This run uses the ASAP7 PDK with modified .lib files. The gates' delay, capacitance and power values were changed, so the results differ from those of the original ASAP7. The other PDK files (.lef, .gds, wire RC) are unchanged.

===== config.mk =====
export PLATFORM = asap7
export DESIGN_NAME = seg_serial_tx
export DESIGN_NICKNAME = d
export VERILOG_FILES = /design/src/rtl/seg_serial_tx.sv
export SDC_FILE = /design/constraint.sdc
export NUM_CORES = 1
export LEC_CHECK = 0
export BUFFER_PORTS_ARGS = -buffer_cell BUFx2_ASAP7_75t_R
export CAP_MARGIN = 5
export CORE_ASPECT_RATIO = 0.5
export CORE_UTILIZATION = 35
export CORNER = TC
export DETAILED_ROUTE_END_ITERATION = 8
export HOLD_SLACK_MARGIN = 15.0
export SYNTH_ARGS = -nofsm -noshare
export SYNTH_HDL_FRONTEND = slang
export SYNTH_SLANG_ARGS = --single-unit
export TC_NLDM_LIB_FILES = /design/modified/asap7sc7p5t_AO_RVT_TT_nldm_211120.lib /design/modified/asap7sc7p5t_INVBUF_RVT_TT_nldm_220122.lib /design/modified/asap7sc7p5t_OA_RVT_TT_nldm_211120.lib /design/modified/asap7sc7p5t_SIMPLE_RVT_TT_nldm_211120.lib /design/modified/asap7sc7p5t_SEQ_RVT_TT_nldm_220123.lib

===== constraint.sdc =====
# times in ps, capacitances in fF
create_clock -name clk -period 549 [get_ports clk]
set_input_delay 54.9 -clock clk [delete_from_list [all_inputs] [get_ports clk]]
set_output_delay 54.9 -clock clk [all_outputs]
set_load 2 [all_outputs]

===== src/rtl/seg_serial_tx.sv =====
// Serial transmitter for the 64-bit segment pattern. It shifts the pattern out LSB first
// on seg_clk and then pulses seg_latch to drive the cascaded display shift registers.
module seg_serial_tx #(
  parameter int CLK_DIV = 2
) (
  input  logic        clk,
  input  logic        rst_n,
  input  logic        start,
  input  logic [63:0] SEG_TXT,
  output logic        seg_clk,
  output logic        seg_sout,
  output logic        seg_latch,
  output logic        busy,
  output logic        done
);

  localparam int PW = (CLK_DIV > 1) ? $clog2(CLK_DIV) : 1;
  localparam logic [PW-1:0] PH_LAST = PW'(CLK_DIV - 1);

  localparam logic [2:0] IDLE     = 3'd0;
  localparam logic [2:0] SHIFT_LO = 3'd1;
  localparam logic [2:0] SHIFT_HI = 3'd2;
  localparam logic [2:0] LATCH    = 3'd3;
  localparam logic [2:0] DONE     = 3'd4;

  logic [2:0]    state;
  logic [PW-1:0] phase;
  logic [5:0]    bit_cnt;
  logic [5:0]    nxt_bit;
  logic [63:0]   shadow;
  logic          phase_end;

  assign phase_end = (phase == PH_LAST);
  assign nxt_bit   = bit_cnt + 6'd1;

  always_ff @(posedge clk or negedge rst_n) begin
    if (!rst_n) begin
      state     <= IDLE;
      phase     <= '0;
      bit_cnt   <= '0;
      shadow    <= '0;
      seg_clk   <= 1'b0;
      seg_sout  <= 1'b0;
      seg_latch <= 1'b0;
      busy      <= 1'b0;
      done      <= 1'b0;
    end else begin
      done <= 1'b0;
      case (state)
        // DONE behaves as IDLE so that a start held high re-triggers without a gap cycle
        IDLE, DONE: begin
          seg_clk   <= 1'b0;
          seg_sout  <= 1'b0;
          seg_latch <= 1'b0;
          busy      <= 1'b0;
          phase     <= '0;
          bit_cnt   <= '0;
          if (start) begin
            shadow   <= SEG_TXT;
            seg_sout <= SEG_TXT[0];
            busy     <= 1'b1;
            state    <= SHIFT_LO;
          end else begin
            state <= IDLE;
          end
        end
        SHIFT_LO: begin
          if (phase_end) begin
            phase   <= '0;
            seg_clk <= 1'b1;
            state   <= SHIFT_HI;
          end else begin
            phase <= phase + PW'(1);
          end
        end
        SHIFT_HI: begin
          if (phase_end) begin
            phase   <= '0;
            seg_clk <= 1'b0;
            if (bit_cnt == 6'd63) begin
              seg_latch <= 1'b1;
              seg_sout  <= 1'b0;
              state     <= LATCH;
            end else begin
              bit_cnt  <= nxt_bit;
              seg_sout <= shadow[nxt_bit];
              state    <= SHIFT_LO;
            end
          end else begin
            phase <= phase + PW'(1);
          end
        end
        LATCH: begin
          if (phase_end) begin
            phase     <= '0;
            seg_latch <= 1'b0;
            busy      <= 1'b0;
            done      <= 1'b1;
            state     <= DONE;
          end else begin
            phase <= phase + PW'(1);
          end
        end
        default: state <= IDLE;
      endcase
    end
  end

endmodule

===== asap7_excerpts/config.mk =====
# Some lines of asap7/config.mk
# The design's config.mk overrides what is set with ?=.
export DONT_USE_CELLS          = *x1p*_ASAP7* *xp*_ASAP7*
export DONT_USE_CELLS          += SDF* ICG*
export PLACE_DENSITY ?= 0.60
export MIN_ROUTING_LAYER       ?= M2
export MIN_CLK_ROUTING_LAYER   ?= M4
export MAX_ROUTING_LAYER       ?= M7

===== asap7_excerpts/tech.lef =====
# Some lines of asap7/lef/asap7_tech_1x_201209.lef
LAYER M2
  TYPE ROUTING ;
  DIRECTION HORIZONTAL ;
  WIDTH 0.018 ;
  PITCH 0.045 0.036 ;
END M2
LAYER M3
  TYPE ROUTING ;
  DIRECTION VERTICAL ;
  PITCH 0.036 ;
  WIDTH 0.018 ;
END M3
LAYER M4
  TYPE ROUTING ;
  DIRECTION HORIZONTAL ;
  PITCH 0.048 ;
  WIDTH 0.024 ;
END M4
LAYER M5
  TYPE ROUTING ;
  DIRECTION VERTICAL ;
  PITCH 0.048 ;
  WIDTH 0.024 ;
END M5
LAYER M6
  TYPE ROUTING ;
  DIRECTION HORIZONTAL ;
  PITCH 0.064 ;
  WIDTH 0.032 ;
END M6
LAYER M7
  TYPE ROUTING ;
  DIRECTION VERTICAL ;
  PITCH 0.064 ;
  WIDTH 0.032 ;
  TYPE ROUTING ;
  DIRECTION VERTICAL ;
END M7
# Some lines of asap7/lef/asap7sc7p5t_28_R_1x_220121a.lef
SITE asap7sc7p5t
  CLASS CORE ;
  SIZE 0.054 BY 0.270 ;
END asap7sc7p5t

===== asap7_excerpts/setRC.tcl =====
# Some lines of asap7/setRC.tcl
# Resistance in kohm and capacitance in fF, per um of wire. Final timing uses extracted values instead.
set_layer_rc -layer M2 -resistance 4.62311E-02 -capacitance 1.84542E-01
set_layer_rc -layer M3 -resistance 3.63251E-02 -capacitance 1.53955E-01
set_layer_rc -layer M4 -resistance 2.03083E-02 -capacitance 1.89434E-01
set_layer_rc -layer M5 -resistance 1.93005E-02 -capacitance 1.71593E-01
set_layer_rc -layer M6 -resistance 1.18619E-02 -capacitance 1.76146E-01
set_layer_rc -layer M7 -resistance 1.25311E-02 -capacitance 1.47030E-01
set_wire_rc -signal -resistance 3.23151E-02 -capacitance 1.73323E-01
set_wire_rc -clock -resistance 5.13971E-02 -capacitance 1.44549E-01

===== asap7_excerpts/modified/cells.lib =====
/* modified .lib: these are not the original PDK's values */
/* Excerpt of the modified library that the flow read. It holds, for a selection of cell families,
   the type with the most total area after synthesis of run 1. Some cells of the worst setup path
   after layout of run 1 are included. Delay tables are given for some arcs of that path, cut to the
   rows and columns near its slews and loads. Where several tables fit an arc's edges, the slowest
   sets its delay; tables that set no delay on this path are left out. The other tables are samples,
   cut to their first index points. Units and nominal conditions, the same in each file, are given
   once. Everything else is left out. */
/* /design/modified/asap7sc7p5t_AO_RVT_TT_nldm_211120.lib (modified) */
library (asap7sc7p5t_AO_RVT_TT_nldm_211120) {
  delay_model : table_lookup;
  capacitive_load_unit (1,ff);
  leakage_power_unit : "1pW";
  time_unit : "1ps";
  voltage_unit : "1V";
  nom_voltage : 0.7;
  lu_table_template (delay_template_7x7_x1) {
    variable_1 : input_net_transition;
    variable_2 : total_output_net_capacitance;
  }
  power_lut_template (power_template_7x7_x1) {
    variable_1 : input_transition_time;
    variable_2 : total_output_net_capacitance;
  }
  cell (AO21x1_ASAP7_75t_R) {
    area : 0.08748;
    leakage_power () {
      value : 64.3065;
    }
    pin (Y) {
      direction : output;
      function : "(A1 * A2) + (B)";
      timing () {
        related_pin : "B";
        timing_sense : positive_unate;
        timing_type : combinational;
        when : "(!A1 * A2)";
        cell_fall (delay_template_7x7_x1) {
          index_1 ("20, 40");
          index_2 ("0.72, 1.44");
          values ( \
            "32.7411, 36.7726", \
            "38.4925, 42.6599" \
          );
        }
      }
      internal_power () {
        related_pin : "B";
        when : "(!A1 * !A2)";
        rise_power (power_template_7x7_x1) {
          index_1 ("5, 10, 20");
          index_2 ("0.72, 1.44, 2.88");
          values ( \
            "0.0838898, 0.0872546, 0.0900094", \
            "0.080437, 0.0836117, 0.0864677", \
            "0.0770539, 0.0797296, 0.0833337" \
          );
        }
      }
    }
    pin (A1) {
      direction : input;
      capacitance : 0.639429;
      rise_capacitance : 0.639429;
      fall_capacitance : 0.629601;
    }
    pin (A2) {
      direction : input;
      capacitance : 0.655523;
      rise_capacitance : 0.655523;
      fall_capacitance : 0.655051;
    }
    pin (B) {
      direction : input;
      capacitance : 0.656348;
      rise_capacitance : 0.649186;
      fall_capacitance : 0.656348;
    }
  }
}
/* /design/modified/asap7sc7p5t_INVBUF_RVT_TT_nldm_220122.lib (modified) */
library (asap7sc7p5t_INVBUF_RVT_TT_nldm_211120) {
  lu_table_template (delay_template_7x7_x1) {
    variable_1 : input_net_transition;
    variable_2 : total_output_net_capacitance;
  }
  cell (BUFx2_ASAP7_75t_R) {
    area : 0.0729;
    leakage_power () {
      value : 117.326;
    }
    pin (Y) {
      direction : output;
      function : "A";
    }
    pin (A) {
      direction : input;
      capacitance : 0.539622;
      rise_capacitance : 0.539622;
      fall_capacitance : 0.539572;
    }
  }
  cell (BUFx3_ASAP7_75t_R) {
    area : 0.08748;
    pin (Y) {
      direction : output;
      function : "A";
      timing () {
        related_pin : "A";
        timing_sense : positive_unate;
        timing_type : combinational;
        cell_fall (delay_template_7x7_x1) {
          index_1 ("80, 160");
          index_2 ("2.88, 5.76");
          values ( \
            "62.106, 68.5611", \
            "81.1709, 88.1613" \
          );
        }
      }
    }
    pin (A) {
      direction : input;
      capacitance : 0.635886;
      rise_capacitance : 0.635886;
      fall_capacitance : 0.635862;
    }
  }
  cell (INVx1_ASAP7_75t_R) {
    area : 0.04374;
    leakage_power () {
      value : 41.4386;
    }
    pin (Y) {
      direction : output;
      function : "!A";
      timing () {
        related_pin : "A";
        timing_sense : negative_unate;
        timing_type : combinational;
        cell_rise (delay_template_7x7_x1) {
          index_1 ("5, 10");
          index_2 ("0.72, 1.44, 2.88");
          values ( \
            "8.56487, 12.2032, 19.3136", \
            "10.7872, 14.4037, 21.468" \
          );
        }
      }
    }
    pin (A) {
      direction : input;
      capacitance : 0.706718;
      rise_capacitance : 0.706718;
      fall_capacitance : 0.706398;
    }
  }
}
/* /design/modified/asap7sc7p5t_OA_RVT_TT_nldm_211120.lib (modified) */
library (asap7sc7p5t_OA_RVT_TT_nldm_211120) {
  lu_table_template (delay_template_7x7_x1) {
    variable_1 : input_net_transition;
    variable_2 : total_output_net_capacitance;
  }
  cell (OA211x2_ASAP7_75t_R) {
    area : 0.11664;
    leakage_power () {
      value : 129.926;
    }
    pin (Y) {
      direction : output;
      function : "(A1 * B * C) + (A2 * B * C)";
      timing () {
        related_pin : "B";
        timing_sense : positive_unate;
        timing_type : combinational;
        when : "(A1 * !A2 * C)";
        cell_rise (delay_template_7x7_x1) {
          index_1 ("10, 20, 40");
          index_2 ("1.44, 2.88");
          values ( \
            "32.6651, 37.4699", \
            "35.4396, 40.242", \
            "40.9192, 45.6331" \
          );
        }
      }
    }
    pin (A1) {
      direction : input;
      capacitance : 0.536901;
      rise_capacitance : 0.531435;
      fall_capacitance : 0.536901;
    }
    pin (A2) {
      direction : input;
      capacitance : 0.568599;
      rise_capacitance : 0.568316;
      fall_capacitance : 0.568599;
    }
    pin (B) {
      direction : input;
      capacitance : 0.433193;
      rise_capacitance : 0.433193;
      fall_capacitance : 0.426304;
    }
    pin (C) {
      direction : input;
      capacitance : 0.444899;
      rise_capacitance : 0.444899;
      fall_capacitance : 0.435442;
    }
  }
}
/* /design/modified/asap7sc7p5t_SIMPLE_RVT_TT_nldm_211120.lib (modified) */
library (asap7sc7p5t_SIMPLE_RVT_TT_nldm_211120) {
  lu_table_template (delay_template_7x7_x1) {
    variable_1 : input_net_transition;
    variable_2 : total_output_net_capacitance;
  }
  power_lut_template (power_template_7x7_x1) {
    variable_1 : input_transition_time;
    variable_2 : total_output_net_capacitance;
  }
  cell (AND2x2_ASAP7_75t_R) {
    area : 0.08748;
    leakage_power () {
      value : 67.4037;
    }
    pin (Y) {
      direction : output;
      function : "(A * B)";
      timing () {
        related_pin : "A";
        timing_sense : positive_unate;
        timing_type : combinational;
        cell_rise (delay_template_7x7_x1) {
          index_1 ("5, 10, 20");
          index_2 ("1.44, 2.88, 5.76");
          values ( \
            "22.1724, 26.261, 33.3645", \
            "23.5545, 27.6308, 34.7616", \
            "26.1887, 30.2579, 37.3706" \
          );
        }
      }
    }
    pin (A) {
      direction : input;
      capacitance : 0.546158;
      rise_capacitance : 0.546158;
      fall_capacitance : 0.531216;
    }
    pin (B) {
      direction : input;
      capacitance : 0.594744;
      rise_capacitance : 0.594408;
      fall_capacitance : 0.594744;
    }
  }
  cell (NAND2x1_ASAP7_75t_R) {
    area : 0.08748;
    leakage_power () {
      value : 67.5143;
    }
    pin (Y) {
      direction : output;
      function : "(!A) + (!B)";
      timing () {
        related_pin : "A";
        timing_sense : negative_unate;
        timing_type : combinational;
        cell_rise (delay_template_7x7_x1) {
          index_1 ("5, 10, 20");
          index_2 ("0.72, 1.44");
          values ( \
            "13.9053, 17.8773", \
            "16.2039, 20.3064", \
            "21.1059, 25.131" \
          );
        }
      }
    }
    pin (A) {
      direction : input;
      capacitance : 1.02979;
      rise_capacitance : 1.02979;
      fall_capacitance : 0.99213;
    }
    pin (B) {
      direction : input;
      capacitance : 1.02994;
      rise_capacitance : 1.0284;
      fall_capacitance : 1.02994;
    }
  }
  cell (NOR2x1_ASAP7_75t_R) {
    area : 0.08748;
    leakage_power () {
      value : 75.4978;
    }
    pin (Y) {
      direction : output;
      function : "(!A * !B)";
      timing () {
        related_pin : "A";
        timing_sense : negative_unate;
        timing_type : combinational;
        cell_rise (delay_template_7x7_x1) {
          index_1 ("5, 10");
          index_2 ("0.72, 1.44, 2.88");
          values ( \
            "8.9263, 11.6247, 16.9406", \
            "10.3724, 13.0921, 18.4357" \
          );
        }
      }
      internal_power () {
        related_pin : "B";
        rise_power (power_template_7x7_x1) {
          index_1 ("5, 10, 20");
          index_2 ("0.72, 1.44");
          values ( \
            "0.125445, 0.127903", \
            "0.121468, 0.12525", \
            "0.118737, 0.120753" \
          );
        }
      }
    }
    pin (A) {
      direction : input;
      capacitance : 1.29175;
      rise_capacitance : 1.24323;
      fall_capacitance : 1.29175;
    }
    pin (B) {
      direction : input;
      capacitance : 1.31216;
      rise_capacitance : 1.31216;
      fall_capacitance : 1.30898;
    }
  }
  cell (OR3x1_ASAP7_75t_R) {
    area : 0.08748;
    leakage_power () {
      value : 89.8957;
    }
    pin (Y) {
      direction : output;
      function : "(A) + (B) + (C)";
      timing () {
        related_pin : "A";
        timing_sense : positive_unate;
        timing_type : combinational;
        cell_rise (delay_template_7x7_x1) {
          index_1 ("5, 10");
          index_2 ("0.72, 1.44");
          values ( \
            "11.9742, 14.7285", \
            "13.4824, 16.2314" \
          );
        }
      }
    }
    pin (A) {
      direction : input;
      capacitance : 0.816282;
      rise_capacitance : 0.816282;
      fall_capacitance : 0.813389;
    }
    pin (B) {
      direction : input;
      capacitance : 0.763226;
      rise_capacitance : 0.747605;
      fall_capacitance : 0.763226;
    }
    pin (C) {
      direction : input;
      capacitance : 0.76362;
      rise_capacitance : 0.746543;
      fall_capacitance : 0.76362;
    }
  }
  cell (TIEHIx1_ASAP7_75t_R) {
    area : 0.04374;
    leakage_power () {
      value : 0.552405;
    }
    pin (H) {
      direction : output;
      function : "1";
    }
  }
  cell (XNOR2x2_ASAP7_75t_R) {
    area : 0.16038;
    leakage_power () {
      value : 165.576;
    }
    pin (Y) {
      direction : output;
      function : "(A * B) + (!A * !B)";
      timing () {
        related_pin : "A";
        timing_sense : positive_unate;
        timing_type : combinational;
        when : "B";
        cell_rise (delay_template_7x7_x1) {
          index_1 ("5, 10, 20");
          index_2 ("1.44, 2.88");
          values ( \
            "24.1316, 28.2042", \
            "25.404, 29.476", \
            "27.8814, 31.9399" \
          );
        }
      }
    }
    pin (A) {
      direction : input;
      capacitance : 0.972655;
      rise_capacitance : 0.968393;
      fall_capacitance : 0.972655;
    }
    pin (B) {
      direction : input;
      capacitance : 0.940348;
      rise_capacitance : 0.940348;
      fall_capacitance : 0.83577;
    }
  }
}
/* /design/modified/asap7sc7p5t_SEQ_RVT_TT_nldm_220123.lib (modified) */
library (asap7sc7p5t_SEQ_RVT_TT_nldm_220123) {
  lu_table_template (delay_template_7x7) {
    variable_1 : input_net_transition;
    variable_2 : total_output_net_capacitance;
  }
  power_lut_template (passive_power_template_7x1) {
    variable_1 : input_transition_time;
  }
  cell (DFFASRHQNx1_ASAP7_75t_R) {
    area : 0.37908;
    leakage_power () {
      value : 178.904;
    }
    pin (QN) {
      direction : output;
      function : "IQN";
      timing () {
        related_pin : "CLK";
        timing_sense : non_unate;
        timing_type : rising_edge;
        cell_fall (delay_template_7x7) {
          index_1 ("20, 40");
          index_2 ("2.88, 5.76, 11.52");
          values ( \
            "116.413, 138.038, 172.848", \
            "125.538, 147.169, 182.004" \
          );
        }
      }
    }
    pin (CLK) {
      direction : input;
      capacitance : 0.495302;
      rise_capacitance : 0.495302;
      fall_capacitance : 0.493373;
      internal_power () {
        when : "(!D * !RESETN * !SETN * !QN)";
        rise_power (passive_power_template_7x1) {
          index_1 ("5, 10, 20");
          values ( \
            "0.18157, 0.179593, 0.176275" \
          );
        }
      }
    }
    pin (D) {
      direction : input;
      capacitance : 0.600997;
      rise_capacitance : 0.600997;
      fall_capacitance : 0.597868;
    }
    pin (RESETN) {
      direction : input;
      capacitance : 0.791575;
      rise_capacitance : 0.791575;
      fall_capacitance : 0.788937;
    }
    pin (SETN) {
      direction : input;
      capacitance : 1.15501;
      rise_capacitance : 1.15265;
      fall_capacitance : 1.15501;
    }
    ff (IQN,IQNN) {
      clear : "!SETN";
      clocked_on : "CLK";
      next_state : "!D";
      preset : "!RESETN";
    }
  }
}

Results with the modified .lib:
Use of the excerpt's cells after synthesis of run 1 --
Cells by type:
- DFFASRHQNx1 | number 79, area 29.947 µm²
- AO21x1 | number 78, area 6.823 µm²
- NOR2x1 | number 49, area 4.287 µm²
- AND2x2 | number 23, area 2.012 µm²
- OA211x2 | number 16, area 1.866 µm²
- NAND2x1 | number 20, area 1.750 µm²
- INVx1 | number 35, area 1.531 µm²
- BUFx2 | number 16, area 1.166 µm²
- OR3x1 | number 13, area 1.137 µm²
- BUFx3 | number 6, area 0.525 µm²
- XNOR2x2 | number 2, area 0.321 µm²
- TIEHIx1 | number 1, area 0.044 µm²
- other types (23) | number 65, area 8.034 µm²
- total | number 403, area 59.443 µm²

Cell delays on the worst setup path of the routed design of run 1 --
Extracted parasitics: loads include the wires, and delays are computed at the effective capacitance, not at the whole load.
Launch: kind flip-flop to flip-flop, clock arrival at the launching flip-flop 106.5 ps
Arc by arc:
- DFFASRHQNx1 | arc CLK->QN, transitions rise->fall, input wire delay 0.0 ps, input slew 37.7 ps, fanout 9, load capacitance 7.97 fF, cell delay 159.1 ps, arrival at the output 265.7 ps
- BUFx3 | arc A->Y, transitions fall->fall, input wire delay 0.7 ps, input slew 118.2 ps, fanout 6, load capacitance 5.57 fF, cell delay 77.0 ps, arrival at the output 343.4 ps
- AO21x1 | arc B->Y, transitions fall->fall, input wire delay 1.4 ps, input slew 33.8 ps, fanout 1, load capacitance 0.53 fF, cell delay 35.6 ps, arrival at the output 380.4 ps
- AO32x1 | arc A2->Y, transitions fall->fall, input wire delay 0.0 ps, input slew 13.3 ps, fanout 1, load capacitance 1.05 fF, cell delay 42.1 ps, arrival at the output 422.6 ps
- AOI221x1 | arc A2->Y, transitions fall->rise, input wire delay 0.0 ps, input slew 21.0 ps, fanout 1, load capacitance 1.58 fF, cell delay 31.0 ps, arrival at the output 453.6 ps
- AO211x2 | arc B->Y, transitions rise->rise, input wire delay 0.3 ps, input slew 44.6 ps, fanout 1, load capacitance 0.57 fF, cell delay 44.2 ps, arrival at the output 498.1 ps
- OA211x2 | arc B->Y, transitions rise->rise, input wire delay 0.0 ps, input slew 12.9 ps, fanout 1, load capacitance 1.08 fF, cell delay 32.2 ps, arrival at the output 530.4 ps
- AOI211x1 | arc B->Y, transitions rise->fall, input wire delay 0.1 ps, input slew 14.5 ps, fanout 1, load capacitance 1.24 fF, cell delay 17.6 ps, arrival at the output 548.1 ps
- OAI22x1 | arc B1->Y, transitions fall->rise, input wire delay 0.1 ps, input slew 36.0 ps, fanout 1, load capacitance 0.74 fF, cell delay 22.5 ps, arrival at the output 570.6 ps
At the end point: data arrival time 570.7 ps, required time 624.5 ps, slack 53.9 ps

Results with the modified .lib:
==> results of run 1 <==
## sequential cells by signal, summed over array words and instances (netlist names)
register / flops
shadow: 64
bit_cnt: 6
state: 3
busy: 1
done: 1
phase: 1
seg_clk: 1
seg_latch: 1
seg_sout: 1
## per-stage QoR
stage | instances | hold WS [ps] | setup slack (ps)
detailed placement | 603 | 91.4 | 69.4
floorplan | 481 | 20.8 | 116
global route | 750 | 15.5 | 42.0
finish | 750 | 19.0 | 53.9
global placement | 603 | 91.2 | 72.4
CTS | 742 | -15.9 | 57.9
## cells in the final DEF, fill, tap and decap left out, types with 13 or more instances in the layout
master / instances
AND2x2: 23
AO21x1: 78
BUFx2: 202
DFFASRHQNx1: 79
INVx1: 35
NAND2x1: 20
NOR2x1: 49
OA211x2: 16
OR3x1: 13
TIEHIx1: 79
## tightest hold or removal path: stages
cell    delay, ps
BUFx2          21
BUFx2          27
BUFx4          39
BUFx6f         49
## routing by layer
metal,up-vias,GRT usage [%]
M7,-,0
M2,2606,18.7
M5,0,1.87
M3,251,13.2
M4,49,2.34
M1,1841,-
M6,0,0
## logic make-up (layout without fill, tap and decap cells)
family / Yosys count / in the layout / share of synthesized area, %
other cells: 1 / 79 / 0.0736
compound gates: 136 / 136 / 24.0
xor+xnor: 3 / 3 / 0.809
flops: 79 / 79 / 50.4
simple gates: 123 / 123 / 18.2
buf+inv: 61 / 264 / 6.55
## power groups by stage
stage / sequential (mW) / combinational (mW) / clock, mW
after global placement: 0.254 / 0.280 / 0
after global routing: 0.253 / 0.311 / 0.0856
after detailed placement: 0.252 / 0.282 / 0
after CTS: 0.249 / 0.293 / 0.0809
after floorplan: 0.238 / 0.246 / 0
final: 0.249 / 0.295 / 0.0798
## final cells by class
type,count,area [um2]
Sequential cell,79,29.9
Inverter,35,1.53
Fill cell,911,83.4
Tie cell,79,3.46
Timing Repair Buffer,215,16.4
Multi-Input combinational cell,262,25.6
Tap cell,66,1.92
Clock buffer,10,1.04
Clock inverter,4,0.277
## how the worst min path moves through the flow
stage | from | to | slack [ps] | depth (start not counted)
global placement | SEG_TXT[32] | shadow[32]$_DFFE_PN0P_ | 91 | 2
floorplan | rst_n | bit_cnt[0]$_DFFE_PN0P_ | 21 | 0
detailed placement | SEG_TXT[41] | shadow[41]$_DFFE_PN0P_ | 91 | 2
finish | rst_n | shadow[46]$_DFFE_PN0P_ | 19 | 4
global route | SEG_TXT[46] | shadow[46]$_DFFE_PN0P_ | 16 | 4
CTS | SEG_TXT[50] | shadow[50]$_DFFE_PN0P_ | -16 | 3
## repair_timing
item                                   in CTS  in global routing
setup endpoints to repair                   0                  0
setup buffers                               0                  0
endpoints found under the hold margin     120                  5
hold buffers                              125                  8
==> results.yml, run 1 <==
pwr:
  power.combinational.fraction_pct: 47.3
  power_frac_clock_pct: 12.8
  p_total_mw: 0.623
  ir_drop_mv: 2.26
  power_density_nw_per_um2: 7780
  p_sw_share_pct: 48.9
  netSwitchingPower_mw: 0.305
  p_leak_nw: 40.5
  internal-power_mw: 0.318
  p_seq_share_pct: 39.9
layout:
  areaGrowthSynthToFinish_pct: 34.9
  final_area_um2: 80.2
  layout-drive-gt1-share_pct: 42.8
  final_core_util_pct: 49.0
  nets: 748
  diodes: 0
worst_setup_path:
  cp-end-kind: "flop"
  slowest_delay_ps: 159
  arrival_ps: 571
  reg2reg_from: "bit_cnt[0]$_DFFE_PN0P_"
  crit_start: "bit_cnt[0]$_DFFE_PN0P_"
  worst-path-max-fanout: 9
  path_buf_inv: 1
  rrSetupSlack_ps: 54
  cp.required_ps: 625
  reg2regPathDepth: 8
  crit_family: "compound AO/OA/AOI/OAI gates"
  crit_path_top_delay_cell: "DFFASRHQNx1"
  path_class: "reg -> reg"
  endpoint: "seg_sout$_DFFE_PN0P_"
  r2r-end: "seg_sout$_DFFE_PN0P_"
  crit_cells: 8
  startpoint_type: "flop"
  crit_path_cell_trace: "BUFx3 > AO21x1 > AO32x1 > AOI221x1 > AO211x2 > OA211x2 > AOI211x1 > OAI22x1"
detailed_routing:
  dr.pass1.iters: 3
  wl_m2_um: 587
  wl_per_cell_um: 1.76
  drtIter0Drc: 133
  ant_nets: 0
  dr.max_layer_used: "M5"
  wl_m4_um: 106
  wirelength_um: 1320
  via_per_inst: 6.33
  num_vias: 4747
  drc_errors: 0
  wl_m3_um: 588
global_route:
  grt_pass1_vias: 4438
  grt_usage_pct: 7.36
  grt_overflow: 0
  grt_pass1_wl_um: 2130
  grt_max_degree: 77
yosys:
  synthesis.area_um2: 59.4
  yosysSeqAreaShare_pct: 50.4
  yosysMostFrequentCell: "DFFASRHQNx1"
  synth.yosys.warnings: 1
  synth_top_cell_area_share_pct: 50.4
  synth_area_leader_cell: "DFFASRHQNx1"
  avgSynthCellArea_um2: 0.148
  synth.top_cells.by_count: "DFFASRHQNx1, AO21x1, NOR2x1"
  synth-main-ff-cell: "DFFASRHQNx1"
  async_flop_share_pct: 100
  ys_seq_elements: 79
  ys_types: 35
  synthCells: 403
  synthTopCellsByArea: "DFFASRHQNx1, AO21x1, NOR2x1"
sta:
  setup-violations-final: 0
  max_slew_margin_pct: 37.7
  setup_tns_ps: 0
  rsz0062_at_grt: "no"
  min_period_ps: 495
  finalHoldViolations: 0
  finClkSkew_ps: 7.63
  max_freq_mhz: 2020
  slew_violations: 0
  worst_pin_slew_ps: 199
  fin_crit_sh_pct: 90.2
floorplan:
  die_h_um: 11.2
  dieArea_um2: 229
  num_rows: 33
  core_area_um2: 164
  initial_core_util_pct: 36.3
  ios: 72
  die_x_um: 20.4
cts:
  cts_sinks: 79
  cts_tree: "built"
  numCtsBuffers: 9
  clockBufferDepth: 2
  htreeDepth: 3
  cts.clk_slew.worst_paths_ps: 40
  clk_latency_ps: 109
  root_buffer: "BUFx4"
place:
  port-buffer-count: 71
  routabilityCongestion: 0.561
  placed_area_um2: 69.1
  dp_hpwl_um: 957
worst_hold_path:
  worst_hold_path_type: "in -> async"
run_status:
  status: "finished, final reports clean"
job:
  maxCapViolCount: 0
(Power assumes the default switching activity.)
==> inputs of run 2 (changes only) <==
BUFFER_PORTS_ARGS = default   (was -buffer_cell BUFx2_ASAP7_75t_R)
CORE_UTILIZATION = 49   (was 35)
DONT_BUFFER_PORTS = 1   (was default)
PLACE_DENSITY = 0.66   (was default)
Results with the modified .lib:
==> run 2 against run 1 <==
Compared with the run above:
- sequential power about the same
- non-clock buffer count increased by 6
- design area increased by 1.1%
- cell count decreased by 0.27%
- clock power up 29%
- critical path type unchanged
- maximum frequency fell by 1.2%
- routed wire length up 4.4%
- register-to-register slack worse by 6 ps
- total power increased by 12%
- sequential cell count unchanged
- clock-buffer cell count rose by 3
- global-route usage is 1.9 points higher
- critical endpoint unchanged
==> results.yml, run 2 (same netlist as run 1, synthesis figures left out) <==
run_status:
  status: "finished, final reports clean"
worst_setup_path:
  path_class: "reg -> reg"
  arrival_ps: 578
  cp-end-kind: "flop"
  rrSetupSlack_ps: 48
  reg2reg_from: "bit_cnt[0]$_DFFE_PN0P_"
  crit_start: "bit_cnt[0]$_DFFE_PN0P_"
  slowest_delay_ps: 157
  reg2regPathDepth: 8
  r2r-end: "seg_sout$_DFFE_PN0P_"
  startpoint_type: "flop"
  crit_path_top_delay_cell: "DFFASRHQNx1"
  crit_path_cell_trace: "BUFx3 > OA22x2 > AO32x1 > AOI221x1 > AO211x2 > OA211x2 > AOI211x1 > OAI22x1"
  cp.required_ps: 626
  crit_family: "compound AO/OA/AOI/OAI gates"
  path_buf_inv: 1
  worst-path-max-fanout: 14
cts:
  ctsHoldBuffers: 109
  clk_latency_ps: 109
  root_buffer: "BUFx4"
  htreeDepth: 3
  cts_tree: "built"
  numCtsBuffers: 9
  cts.clk_slew.worst_paths_ps: 44
  clockBufferDepth: 2
  cts_setup_buffers: 0
  cts_sinks: 79
floorplan:
  num_rows: 28
  ios: 72
  core_area_um2: 117
  die_x_um: 17.6
  initial_core_util_pct: 50.7
  die_h_um: 9.79
  dieArea_um2: 172
worst_hold_path:
  worst_hold_path_type: "in -> reg"
  min_to: "shadow[9]$_DFFE_PN0P_"
  whs_path_depth: 4
  hold_start: "SEG_TXT[9]"
pwr:
  p_leak_nw: 42.7
  power_density_nw_per_um2: 8630
  ir_drop_mv: 2.55
  p_total_mw: 0.700
layout:
  largest_register_ffs: 64
  nets: 754
  final_common_cell: "BUFx2"
  top_regs: "shadow: 64 flops, bit_cnt: 6 flops, state: 3 flops"
  layout-drive-gt1-share_pct: 43.5
  largest_register: "shadow"
  final_cell_mix: "BUFx2, DFFASRHQNx1, TIEHIx1"
  fillCellCount: 606
  final_core_util_pct: 69.2
  areaGrowthSynthToFinish_pct: 36.4
  seq_area_um2: 29.9
  final_area_um2: 81.1
  diodes: 0
  multi_input_area_um2: 25.6
sta:
  finClkSkew_ps: 8.91
  timing.hold.ws_ps: 19.1
  max_slew_margin_pct: 31.1
  rsz0062_at_grt: "no"
  slew_violations: 0
  setup_tns_ps: 0
  max_freq_mhz: 2000
  finalHoldViolations: 0
  min_period_ps: 501
  setup-violations-final: 0
  fin_crit_sh_pct: 91.3
  worst_pin_slew_ps: 221
place:
  port-buffer-count: 0
  dp_hpwl_um: 861
  routabilityCongestion: 0.587
  placed_area_um2: 63.3
detailed_routing:
  num_vias: 4899
  dr.pass1.iters: 4
  via_per_inst: 6.55
  drc_errors: 0
  wl_per_cell_um: 1.84
  wirelength_um: 1380
  drtIter0Drc: 144
  ant_nets: 0
global_route:
  grt_overflow: 0
  grt_usage_pct: 9.21
  grt_pass1_vias: 4058
  grt_max_degree: 80
  grt_pass1_wl_um: 2010
job:
  maxCapViolCount: 0
run 2: cell types whose count changed in the layout (fill, tap and decap cells not counted):
cell	before	now
BUFx2	202	212
BUFx4	10	9
BUFx6f	2	0
INVx4	0	1
INVx3	3	1
BUFx4f	1	0
BUFx24	1	3
BUFx8	1	2
run 2: per-layer routing:
layer  vias to the layer above  routed length [um]  track usage [%]
M1                        1855                   -                -
M2                        2634                 556             24.2
M3                         358                 600             15.0
M4                          52                 159             4.03
M5                           0                  62             2.83
M6                           0                   0                0
M7                           -                   0                0
run 2: metrics by stage:
stage	worst slack, ps	instances
2_1_floorplan	116	481
3_3_place_gp	60.5	520
3_5_place_dp	58.6	520
6_report	47.8	748
4_1_cts	47.8	645
5_1_grt	30.4	748
run 2: layout make-up:
type | instances | share of cell area [%]
sequential | 79 | 36.9
multi-input combinational | 262 | 31.5
timing repair buffer | 221 | 20.7
tie | 79 | 4.26
clock buffer | 13 | 2.39
tap | 56 | 2.01
inverter | 35 | 1.89
clock inverter | 3 | 0.270
run 2: where the power goes:
group	leakage [nW]	switching [mW]	total, mW	internal [mW]
clock	2.46	0.0641	0.103	0.0390
sequential	8.20	0.0675	0.248	0.181
combinational	32.0	0.198	0.349	0.151
run 2: worst register-to-register path, stage by stage, from the launching register on:
cell and delay (ps):
DFFASRHQNx1 157, BUFx3 89, OA22x2 44, AO32x1 43, AOI221x1 26, AO211x2 41, OA211x2 32, AOI211x1 17
OAI22x1 22
run 2: how the worst max path moves through the flow:
| stage | slack [ps] | cells past startpoint | end |
|---|---|---|---|
| after floorplan | 116 | 8 | bit_cnt[1]$_DFFE_PN0P_ |
| after global placement | 60 | 8 | seg_sout$_DFFE_PN0P_ |
| after CTS | 48 | 8 | seg_sout$_DFFE_PN0P_ |
| final | 48 | 8 | seg_sout$_DFFE_PN0P_ |
| after global routing | 30 | 8 | seg_sout$_DFFE_PN0P_ |
| after detailed placement | 59 | 8 | seg_sout$_DFFE_PN0P_ |
==> inputs of run 3 (changes only) <==
==> constraint.sdc (replaced) <==
# times in ps, capacitances in fF
create_clock -name clk -period 549 [get_ports clk]
set_input_delay 82.35 -clock clk [delete_from_list [all_inputs] [get_ports clk]]
set_output_delay 82.35 -clock clk [all_outputs]
set_load 2 [all_outputs]
Results with the modified .lib:
==> run 3 against run 2 <==
Compared with the run above:
- global-route usage about the same
- setup slack got worse by 1.9 ps
- clock-buffer cell count stayed put
- register-to-register slack got worse by 2 ps
- clock power about the same
- routed wire length down 4.4%
- non-clock buffer count shrank 52
- total power fell by 3.2%
- design area shrank 4.7%
- via count is 5.6% lower
- clock skew rose by 0.15 ps
- cell count down 7.0%
- largest power group unchanged
- highest routed layer unchanged
==> results.yml, run 3 (same netlist as run 1, synthesis figures left out) <==
pwr:
  ir_drop_mv: 2.52
  p_leak_nw: 39.5
  power_density_nw_per_um2: 8770
  p_total_mw: 0.678
place:
  dp_hpwl_um: 861
  routabilityCongestion: 0.587
  port-buffer-count: 0
worst_setup_path:
  slowest_delay_ps: 158
  crit_path_top_delay_cell: "DFFASRHQNx1"
  crit_path_cell_trace: "BUFx3 > OA22x2 > AO32x1 > AOI221x1 > AO211x2 > OA211x2 > AOI211x1 > OAI22x1"
  endpoint: "seg_sout$_DFFE_PN0P_"
  path_buf_inv: 1
  rrSetupSlack_ps: 46
  arrival_ps: 579
  cp.required_ps: 625
  cp-end-kind: "flop"
  startpoint_type: "flop"
  reg2regPathDepth: 8
  crit_cells: 8
  path_class: "reg -> reg"
  crit_family: "compound AO/OA/AOI/OAI gates"
  crit_start: "bit_cnt[0]$_DFFE_PN0P_"
  r2r-end: "seg_sout$_DFFE_PN0P_"
  reg2reg_from: "bit_cnt[0]$_DFFE_PN0P_"
  worst-path-max-fanout: 14
floorplan:
  core_area_um2: 117
  initial_core_util_pct: 50.7
  ios: 72
  num_rows: 28
  dieArea_um2: 172
  die_h_um: 9.79
  die_x_um: 17.6
global_route:
  grt_pass1_wl_um: 2010
  grt_pass1_vias: 4047
  grt_overflow: 0
  grt_usage_pct: 9.26
  grt_max_degree: 79
cts:
  clk_latency_ps: 109
  cts_tree: "built"
  cts_setup_buffers: 0
  numCtsBuffers: 9
  htreeDepth: 3
  clockBufferDepth: 2
  root_buffer: "BUFx4"
  cts_sinks: 79
  cts.clk_slew.worst_paths_ps: 45
layout:
  multi_input_area_um2: 25.6
  fillCellCount: 630
  top_regs: "shadow: 64 flops, bit_cnt: 6 flops, state: 3 flops"
  largest_register_ffs: 64
  layout-drive-gt1-share_pct: 38.9
  diodes: 0
  seq_area_um2: 29.9
  areaGrowthSynthToFinish_pct: 30.0
  final_common_cell: "BUFx2"
  largest_register: "shadow"
  nets: 702
  final_cell_mix: "BUFx2, DFFASRHQNx1, TIEHIx1"
detailed_routing:
  wl_m3_um: 553
  wl_m4_um: 187
  wl_m2_um: 524
  ant_nets: 0
  drc_errors: 0
  via_per_inst: 6.64
  dr.pass1.iters: 4
  drtIter0Drc: 124
  num_vias: 4624
  wl_per_cell_um: 1.89
  wirelength_um: 1320
sta:
  slew_violations: 0
  finClkSkew_ps: 9.06
  rsz0062_at_grt: "no"
  max_slew_margin_pct: 38.3
  min_period_ps: 503
  setup-violations-final: 0
  finalHoldViolations: 0
  worst_pin_slew_ps: 197
  fin_crit_sh_pct: 91.6
  setup_tns_ps: 0
  max_freq_mhz: 1990
job:
  maxCapViolCount: 0
worst_hold_path:
  worst_hold_path_type: "in -> async"
run_status:
  status: "finished, final reports clean"
## run 3: cell count changes in the layout (fill, tap and decap cells not counted), sizes merged
cell and change:
BUF -52
## run 3: metal layers
layer | vias to the layer above | share of wire, % | GRT usage, %
M1 | 1751 | - | -
M2 | 2434 | 40 | 24.6
M3 | 391 | 42 | 14.8
M4 | 48 | 14 | 4.00
M5 | 0 | 3.9 | 2.88
M6 | 0 | 0 | 0
M7 | - | 0 | 0
## run 3: worst min-delay path by stage
| stage | start | end | slack [ps] |
|---|---|---|---|
| 2_1_floorplan | rst_n | bit_cnt[0]$_DFFE_PN0P_ | 48 |
| 3_3_place_gp | rst_n | shadow[33]$_DFFE_PN0P_ | 49 |
| 3_5_place_dp | rst_n | shadow[24]$_DFFE_PN0P_ | 49 |
| 4_1_cts | SEG_TXT[55] | shadow[55]$_DFFE_PN0P_ | -19 |
| 5_1_grt | SEG_TXT[45] | shadow[45]$_DFFE_PN0P_ | 16 |
| 6_report | rst_n | bit_cnt[5]$_DFFE_PN0P_ | 19 |
## run 3: where the power goes
part / internal, mW / switching (mW) / total [mW]
Clock: 0.0390 / 0.0639 / 0.103
Combinational: 0.138 / 0.189 / 0.327
Sequential: 0.181 / 0.0676 / 0.248
## run 3: what timing repair did
item,in CTS,in global routing
hold endpoints to repair,144,40
endpoints found under the setup margin,0,0
hold buffers,108,52
## run 3: cell type report
| cell class | count | area share, % |
|---|---|---|
| sequential | 79 | 38.7 |
| multi-input combinational | 262 | 33.1 |
| timing repair buffer | 169 | 16.8 |
| tie | 79 | 4.47 |
| clock buffer | 13 | 2.51 |
| tap | 56 | 2.11 |
| inverter | 35 | 1.98 |
| clock inverter | 3 | 0.283 |
## run 3: metrics by stage
step	utilization [%]	hold slack (ps)	setup slack (ps)	cell area (um2)	cells
floorplan	-	48.3	116	62.9	481
global placement	54.0	48.7	60.5	63.3	520
detailed placement	54.0	48.8	58.6	63.3	520
CTS	62.7	-19.2	47.8	73.5	644
global route	66.0	15.6	30.0	77.3	696
finish	66.0	18.5	45.9	77.3	696
## run 3: worst reg2reg max path: cells and delay by family, from the launching register on
family                 cells  stage delay, ps
AOI/OAI and AO/OA          7             226
buffers and inverters      1              90
DFF                        1             158
